**src/rtl/calc_operand_sequencer.sv**
```systemverilog
// Operand/control sequencer for the calculator ALU path: captures two switch operands,
// starts the ALU, waits with a timeout and holds the result. Define CALC_CHAIN_EN for result chaining.
module calc_operand_sequencer #(
    parameter int unsigned TIMEOUT_CYCLES = 255,
    parameter int unsigned CNT_W          = 16
) (
    input  logic        clk,
    input  logic        reset,
    input  logic [9:0]  sw_in,
    input  logic [1:0]  op_sel,
    input  logic        load_btn,
    input  logic        clear,
    input  logic [15:0] alu_result,
    input  logic        alu_done,
    output logic [15:0] opa,
    output logic [15:0] opb,
    output logic [1:0]  alu_op,
    output logic        alu_start,
    output logic        busy,
    output logic [15:0] result_out,
    output logic        result_valid,
    output logic        error,
    output logic [2:0]  state
);

    typedef enum logic [2:0] {
        S_IDLE   = 3'd0,
        S_HAVE_A = 3'd1,
        S_START  = 3'd2,
        S_WAIT   = 3'd3,
        S_SHOW   = 3'd4
    } state_t;

    localparam logic [CNT_W-1:0] TIMEOUT_LAST = CNT_W'(TIMEOUT_CYCLES - 1);

    state_t           fsm_state;
    state_t           fsm_next;
    logic             load_q;
    logic             ld;
    logic [CNT_W-1:0] cnt;
    logic             timeout_hit;
    logic [15:0]      sw_ext;

    logic             load_a;
    logic             load_b;
    logic             chain;
    logic             take_done;
    logic             take_timeout;
    logic             show_exit;
    logic             cnt_clr;
    logic             cnt_inc;

    assign ld          = load_btn & ~load_q;
    assign timeout_hit = (cnt == TIMEOUT_LAST);
    assign sw_ext      = {6'b000000, sw_in};

    assign state     = fsm_state;
    assign alu_start = (fsm_state == S_START);
    assign busy      = (fsm_state == S_START) || (fsm_state == S_WAIT);

    always_ff @(posedge clk or posedge reset) begin
        if (reset) begin
            fsm_state <= S_IDLE;
        end else begin
            fsm_state <= fsm_next;
        end
    end

    // clear overrides every event, so no strobe fires while it is asserted
    always_comb begin
        fsm_next     = fsm_state;
        load_a       = 1'b0;
        load_b       = 1'b0;
        chain        = 1'b0;
        take_done    = 1'b0;
        take_timeout = 1'b0;
        show_exit    = 1'b0;
        cnt_clr      = 1'b0;
        cnt_inc      = 1'b0;
        if (clear) begin
            fsm_next = S_IDLE;
        end else begin
            case (fsm_state)
                S_IDLE: begin
                    if (ld) begin
                        load_a   = 1'b1;
                        fsm_next = S_HAVE_A;
                    end
                end
                S_HAVE_A: begin
                    if (ld) begin
                        load_b   = 1'b1;
                        fsm_next = S_START;
                    end
                end
                S_START: begin
                    cnt_clr  = 1'b1;
                    fsm_next = S_WAIT;
                end
                S_WAIT: begin
                    cnt_inc = 1'b1;
                    if (alu_done) begin
                        take_done = 1'b1;
                        fsm_next  = S_SHOW;
                    end else if (timeout_hit) begin
                        take_timeout = 1'b1;
                        fsm_next     = S_SHOW;
                    end
                end
                S_SHOW: begin
                    if (ld) begin
`ifdef CALC_CHAIN_EN
                        if (!error) begin
                            chain    = 1'b1;
                            fsm_next = S_START;
                        end else begin
                            load_a    = 1'b1;
                            show_exit = 1'b1;
                            fsm_next  = S_HAVE_A;
                        end
`else
                        load_a    = 1'b1;
                        show_exit = 1'b1;
                        fsm_next  = S_HAVE_A;
`endif
                    end
                end
                default: fsm_next = S_IDLE;
            endcase
        end
    end

    always_ff @(posedge clk or posedge reset) begin
        if (reset) begin
            load_q       <= 1'b0;
            cnt          <= '0;
            opa          <= '0;
            opb          <= '0;
            alu_op       <= '0;
            result_out   <= '0;
            result_valid <= 1'b0;
            error        <= 1'b0;
        end else begin
            load_q <= load_btn;
            if (clear) begin
                cnt          <= '0;
                result_valid <= 1'b0;
                error        <= 1'b0;
            end else begin
                if (cnt_clr) begin
                    cnt <= '0;
                end else if (cnt_inc && (cnt != '1)) begin
                    cnt <= cnt + CNT_W'(1);
                end
                if (load_a) begin
                    opa <= sw_ext;
                end
                if (load_b) begin
                    opb    <= sw_ext;
                    alu_op <= op_sel;
                end
                if (chain) begin
                    opa          <= result_out;
                    opb          <= sw_ext;
                    alu_op       <= op_sel;
                    result_valid <= 1'b0;
                end
                if (take_done) begin
                    result_out   <= alu_result;
                    result_valid <= 1'b1;
                    error        <= 1'b0;
                end
                if (take_timeout) begin
                    result_out   <= 16'hFFFF;
                    result_valid <= 1'b0;
                    error        <= 1'b1;
                end
                if (show_exit) begin
                    result_valid <= 1'b0;
                    error        <= 1'b0;
                end
            end
        end
    end

endmodule

```
**config.mk**
```make
export PLATFORM = ihp-sg13g2
export DESIGN_NAME = calc_operand_sequencer
export DESIGN_NICKNAME = d
export VERILOG_FILES = /design/src/rtl/calc_operand_sequencer.sv
export SDC_FILE = /design/constraint.sdc
export NUM_CORES = 1
export LEC_CHECK = 0
export ABC_CLOCK_PERIOD_IN_PS = 2800
export CAP_MARGIN = 10
export CORE_AREA = 18 18 114 117
export DETAILED_ROUTE_END_ITERATION = 16
export DIE_AREA = 0 0 132 135
export DONT_BUFFER_PORTS = 1
export PLACE_DENSITY = 0.86
export SLEW_MARGIN = 30
export SYNTH_ARGS = -nofsm -noshare
export SYNTH_HDL_FRONTEND = slang
export SYNTH_SLANG_ARGS = --single-unit
export TNS_END_PERCENT = 20
```
**constraint.sdc**
```tcl
create_clock -name clk -period 2.8 [get_ports clk]
set_input_delay 0.28 -clock clk [delete_from_list [all_inputs] [get_ports clk]]
set_output_delay 0.28 -clock clk [all_outputs]
set_load 0.05 [all_outputs]
```
==> results.cfg, run 1 <==
[routing]
dr_total_vias = 1982
wl_per_cell_um = 33.34
detailedRoute.firstPassIterationCount = 6
drt_iter0_drc = 119
routed-wl-metal3_um = 4447
route.metal4.wl_um = 178
routed_wirelength_um = 9769
detail_route.drc_violations = 0
routed_via_density = 6.765
detail_route.wirelength.metal2_um = 5143
final_antenna_net_count = 0

[floorplanning]
die_height_um = 135
core_area_um2 = 9027
dieWidth_um = 132
boundaryPins = 90
number_of_placement_rows = 25
initial_core_util_pct = 58.83
tapCellCount = 0
die_area_um2 = 17820

[sta]
postLayoutSetupSlackWorst_ps = 1171
totalNegativeSetupSlack_ps = 0
fin_skew_ps = 3.728
drv_fanout = 1
final_max_slew_viol_count = 0
post-route-min-period_ps = 1629
setup_viol = 0
achievable-frequency_mhz = 613.7
finalHoldViolations = 0
worst_slew_pin_slew_ps = 498.1
slew_headroom_pct = 80.13
final_min_period_over_clock_period_pct = 58.19
grt_setup_unrepaired = no

[clock_tree]
clock_path_buffers = 2
number_of_buffers_inserted_during_clock_tree_synthesis = 17
cts_tree = built
ctsHtreeMaxLevel = 4
cts.root.buffer_cell = sg13g2_buf_4
clkSinkCount = 60
post-cts-setup-buffer-count = 0
cts.clk_slew.worst_paths_ps = 30
clock_latency_ps = 330

[worst_setup_path]
worst_path_max_delay_cell = sg13g2_nor2_1
criticalPathCategory = reg -> out
critPathRequiredTime_ps = 2520
cp_data_arrival_time_ps = 1350
critical-path-max-stage-delay_ps = 430
timing.critical_path.to_type = output port
critical_path.cell_chain = nand2b_1, nor2_1
worst_setup_path_start_kind = flip-flop
worstPathMaxFanout = 7

[job]
cap_violations = 0

[yosys]
synth_mux_area_share_pct = 15.37
seq_area_frac_synth_pct = 55.35
synthTopCellsByArea = sg13g2_dfrbpq_1 55%, sg13g2_mux2_1 15%, sg13g2_nor2_1 2.3%, sg13g2_a21oi_1 2.0%, sg13g2_and2_1 2.0%
syn_inst = 266
netlist.area_leader.share_pct = 55.35
synth_compound_gate_area_share_pct = 5.125
postSynthRegisterBits = 60
yosys_warnings = 1
syn_area_per_cell_um2 = 19.97
mapped_cell_area_um2 = 5311
yosys.cell_types.count = 32
synth-xor-area-share_pct = 0.2733
yosys.area_share.simple_pct = 18.07
synth_comb_area_leader = simple AND/OR/NAND/NOR gates
synth.largest_area_cell = sg13g2_dfrbpq_1

[global_routing]
grt_start_max_net_pins = 17
antenna_found_initial = 0
grt_pass1_vias = 2029
grt_remaining_overflow = 0
grt_pass1_wl_um = 14850
groute.usage.overall_pct = 7.778

[final_layout]
n_fill_cell = 405
design.final.nets = 324
layout-area-overhead-vs-synth_pct = 7.790
ratio_of_cells_with_drive_above_1_in_the_final_layout_pct = 11.26
antenna-diode-count = 0

[place]
dp_hpwl_um = 7385
numPortBuffers = 0
finalWeightedCongestion = 0.5054
post-place-ws_ps = 1230

[run_status]
failed_checks = max-fanout violations
status = complete, but fails checks

[pwr]
p_leak_nw = 246.5
power_per_cell_area_nw_per_um2 = 415.4
ir_worst_vdd_mv = 4.534

[min_path]
hold_class = in -> reg
==> repair_timing <==
action	in CTS	in global routing
resized for setup	0	0
hold buffers	1	0
endpoints found under the hold margin	1	0
==> kinds of logic after synthesis <==
kind of cell,after synthesis
other,1
AND/OR/NAND/NOR,95
flip-flops,60
buffers and inverters,37
XOR/XNOR,1
multiplexers,45
AO/OA/AOI/OAI,27
==> stage by stage <==
stage	cells	power [W]	hold slack, ps	utilization (%)	instance area, um2
global placement	271	0.001707	313.9	58.65	5294
global route	293	0.002455	52.37	63.42	5724
detailed placement	271	0.001715	313.7	58.65	5294
CTS	293	0.002386	68.73	63.42	5724
floorplan	277	0.001670	283.5	-	5391
finish	293	0.002378	72.16	63.42	5724
==> worst max-delay path, delay by kind of cell, from the launching register on <==
family,cells,cell delay (ps)
simple gates,2,630
flops,1,390
==> registers in the layout, indices dropped and copies added, names as in the netlist <==
signal and flops:
load_q 1, result_valid 1, state 3, cnt 16, alu_op 2, opb 10
result_out 16, opa 10, error 1
==> final cells by class <==
| class | count | area [um2] | share of cell area [%] |
|---|---|---|---|
| flip-flops and latches | 60 | 2939 | 51.35 |
| multi-input cells | 168 | 2063 | 36.04 |
| clock buffers | 17 | 391.9 | 6.846 |
| repair buffers | 19 | 148.8 | 2.599 |
| tie cells | 12 | 87.09 | 1.521 |
| inverters | 13 | 72.58 | 1.268 |
| clock inverters | 4 | 21.77 | 0.3803 |
==> where the power goes <==
part | switching [W] | internal, W
clock network | 0.000239 | 0.000433
registers | 0.000254 | 0.00132
logic | 0.0000625 | 0.0000706
==> metal layers <==
metal   vias to the layer above  GRT usage, %  share of wire [%]
Metal4                        0        0.1365                1.8
Metal2                      935         20.09                 53
Metal1                     1008             -                  -
Metal5                        -             0                  0
Metal3                       39         12.05                 46
==> placed cells by master (no fill, tap or decap), types with 6 or more instances in the layout <==
cell type,synthesis,routed
sg13g2_o21ai_1,9,9
sg13g2_dfrbpq_1,60,60
sg13g2_a21oi_1,12,12
sg13g2_buf_8,1,16
sg13g2_and4_1,6,6
sg13g2_inv_1,12,16
sg13g2_nor3_1,7,7
sg13g2_mux2_1,45,45
sg13g2_or2_2,8,8
sg13g2_nand3_1,9,9
sg13g2_and2_1,12,12
sg13g2_tielo,1,12
sg13g2_buf_1,14,17
sg13g2_nor2_1,17,17
sg13g2_or2_1,8,8
==> cell usage after synthesis, drive strengths merged <==
master,count
or3,1
and2,12
nand3b,1
and4,6
xnor2,1
nor4,6
nand2b,3
nor3,9
nand3,9
buf,24
inv,13
a21oi,12
and3,4
nand2,5
a21o,3
dfrbpq,60
a221oi,3
or2,16
nand4,4
nor2b,2
nor2,17
o21ai,9
tielo,1
mux2,45
==> worst paths after layout <==
kind / startpoint / to / slack, ps / cells after the start
min reg2reg: cnt[15] / cnt[15] / 330 / 2
max in group asynchronous: reset / result_out[3] / 1900 / 4
min in group asynchronous: reset / opa[9] / 210 / 1
max: state[1] / alu_start / 1170 / 2
max reg2reg: state[0] / cnt[11] / 1200 / 4
min: clear / state[0] / 70 / 2
(Power assumes the default switching activity.)
==> inputs of run 2 (changes only) <==
--- a/config.mk
+++ b/config.mk
@@ -5,7 +5,7 @@
 export SDC_FILE = /design/constraint.sdc
 export NUM_CORES = 1
 export LEC_CHECK = 0
-export ABC_CLOCK_PERIOD_IN_PS = 2800
+export ABC_CLOCK_PERIOD_IN_PS = 1600
 export CAP_MARGIN = 10
 export CORE_AREA = 18 18 114 117
 export DETAILED_ROUTE_END_ITERATION = 16
==> constraint.sdc (replaced) <==
create_clock -name clk -period 1.6 [get_ports clk]
set_input_delay 0.16 -clock clk [delete_from_list [all_inputs] [get_ports clk]]
set_output_delay 0.16 -clock clk [all_outputs]
set_load 0.05 [all_outputs]
==> run 2 against run 1 <==
  * The run still ends with max-fanout violations unresolved
  * Non-clock buffer count up 22
  * Sequential power grew 75%
  * Combinational power increased by 100%
  * Via count is 3.8% higher
  * Register-to-register slack worse by 890 ps
  * Clock power grew 79%
  * Critical path depth is 4 higher
  * Flip-flop and latch count did not move
  * Final area rose by 4.8%
  * Global-route usage is 0.50 points higher
  * Highest routed layer unchanged
  * Final cell count rose by 7.5%
==> results.cfg, run 2 (same netlist as run 1, synthesis figures left out) <==
[floorplanning]
tapCellCount = 0
die_height_um = 135
initial_core_util_pct = 58.83
core_area_um2 = 9027
boundaryPins = 90
number_of_placement_rows = 25
dieWidth_um = 132
die_area_um2 = 17820

[routing]
dr_total_vias = 2058
final_antenna_net_count = 0
detailedRoute.firstPassIterationCount = 4
wl_per_cell_um = 32.74
routed_wirelength_um = 10310
detail_route.drc_violations = 0
route.metal4.wl_um = 140
routed_via_density = 6.533
detail_route.wirelength.metal2_um = 5445
top_layer_used = Metal4
drt_iter0_drc = 152
routed-wl-metal3_um = 4726

[sta]
fin_skew_ps = 3.336
achievable-frequency_mhz = 763.6
final_max_slew_viol_count = 0
drv_fanout = 1
grt_setup_unrepaired = no
worst_slew_pin_slew_ps = 353.6
slew_headroom_pct = 85.90
post-route-min-period_ps = 1310
postLayoutSetupSlackWorst_ps = 290.4
totalNegativeSetupSlack_ps = 0
finalHoldViolations = 0
setup_viol = 0
final_min_period_over_clock_period_pct = 81.85

[worst_setup_path]
setup.worst_path.start = clear
critical_path.n_buffers_inverters = 2
criticalPathCategory = in -> reg
worstPathMaxFanout = 8
worst_setup_path_start_kind = input pin
critical-path-max-stage-delay_ps = 420
r2r-end = result_out[7]
crit_path_end = result_out[7]
worstRegToRegCells = 5
r2r_slack_ps = 310
critical_path.cell_chain = dlygate4sd3_1, nor2_1, nand3_1, buf_1, mux2_1, or2_2
critPathRequiredTime_ps = 1810
r2r-start = state[0]
worst_path_max_delay_cell = sg13g2_dlygate4sd3_1
cp.depth = 6
cp_data_arrival_time_ps = 1520
timing.critical_path.to_type = flip-flop
path_delay_family = buffers and inverters

[final_layout]
antenna-diode-count = 0
reg_top3 = cnt: 16 flops, result_out: 16 flops
n_fill_cell = 380
design.final.nets = 346
final_common_cell = sg13g2_dfrbpq_1
ratio_of_cells_with_drive_above_1_in_the_final_layout_pct = 10.48
layout-area-overhead-vs-synth_pct = 13.02
most-common-layout-cells = 60 x sg13g2_dfrbpq_1, 45 x sg13g2_mux2_1, 26 x sg13g2_buf_1, 17 x sg13g2_nor2_1

[clock_tree]
cts_tree = built
clkSinkCount = 60
clock_path_buffers = 2
ctsHtreeMaxLevel = 4
clock_latency_ps = 330
post_cts_resized = 0
cts.clk_slew.worst_paths_ps = 30
cts.root.buffer_cell = sg13g2_buf_4
number_of_buffers_inserted_during_clock_tree_synthesis = 17

[run_status]
status = complete, but fails checks
failed_checks = max-fanout violations

[pwr]
power_per_cell_area_nw_per_um2 = 701.3
power_frac_comb_pct = 6.4
seq_power_share_pct = 65.2
ir_worst_vdd_mv = 8.479
p_int_w = 0.003208
sw_frac_of_total_pct = 23.77
power_frac_clock_pct = 28.4
switchingPower_w = 0.001001
p_leak_nw = 237.3

[global_routing]
antenna_found_initial = 0
groute.usage.overall_pct = 8.280
grt_pass1_wl_um = 15830
grt_remaining_overflow = 0
grt_start_max_net_pins = 17
grt_pass1_vias = 2210

[place]
dp_hpwl_um = 7354
finalWeightedCongestion = 0.5064
numPortBuffers = 0
post-place-ws_ps = 315.6

[job]
cap_violations = 0

[min_path]
hold_class = in -> reg
run 2: changes by cell type in the layout (fill, tap and decap cells not counted), sizes merged:
cell / delta
dlygate4sd3: +13
buf: +9
run 2: how the worst min path moves through the flow:
stage,startpoint,end,slack [ps],depth (start not counted)
floorplan,load_btn,load_q,190,0
global placement,load_btn,load_q,190,0
detailed placement,load_btn,load_q,190,0
CTS,alu_result[6],result_out[6],20,2
global route,alu_result[11],result_out[11],8,2
finish,alu_result[11],result_out[11],30,2
run 2: metal layers:
metal,vias up,GRT usage (%)
Metal1,1047,-
Metal2,982,21.38
Metal3,29,12.90
Metal4,0,0.05460
Metal5,-,0
run 2: final cells by class:
cell class                      instances  area [um2]  share of cell area, %
Clock inverter                          4       21.77                 0.3628
Multi-Input combinational cell        168        2063                  34.37
Sequential cell                        60        2939                  48.97
Inverter                               13       72.58                  1.209
Tie cell                               12       87.09                  1.451
Timing Repair Buffer                   41       426.4                  7.104
Clock buffer                           17       391.9                  6.530
run 2: worst register-to-register path, stage delays in order (launching register included):
cell and delay (ps):
sg13g2_dfrbpq_1 260, sg13g2_and2_1 160, sg13g2_nand3_1 210, sg13g2_buf_1 240
sg13g2_mux2_1 180, sg13g2_or2_2 130
run 2: through the flow:
stage | cells | power, W | utilization [%] | hold WS (ps) | area (um2)
final | 315 | 0.004209 | 66.49 | 30.66 | 6002
after CTS | 315 | 0.004226 | 66.49 | 16.58 | 6002
after global placement | 280 | 0.002989 | 59.38 | 194.1 | 5360
after floorplan | 277 | 0.002923 | - | 192.2 | 5391
after global routing | 315 | 0.004344 | 66.49 | 8.061 | 6002
after detailed placement | 280 | 0.003002 | 59.38 | 194.1 | 5360
run 2: power groups by stage:
stage / registers [W] / clock network [W] / logic [W]
after global placement: 0.00276 / 0 / 0.000229
after global routing: 0.00276 / 0.00128 / 0.000297
after detailed placement: 0.00277 / 0 / 0.000237
after floorplan: 0.00272 / 0 / 0.000201
after CTS: 0.00275 / 0.00121 / 0.000267
final: 0.00274 / 0.00120 / 0.000270
run 2: repair_timing:
| action | 4_1_cts | 5_1_grt |
|---|---|---|
| setup endpoints to repair | 0 | 0 |
| hold buffers | 14 | 0 |
| endpoints found under the hold margin | 28 | 0 |
| setup buffers | 0 | 0 |
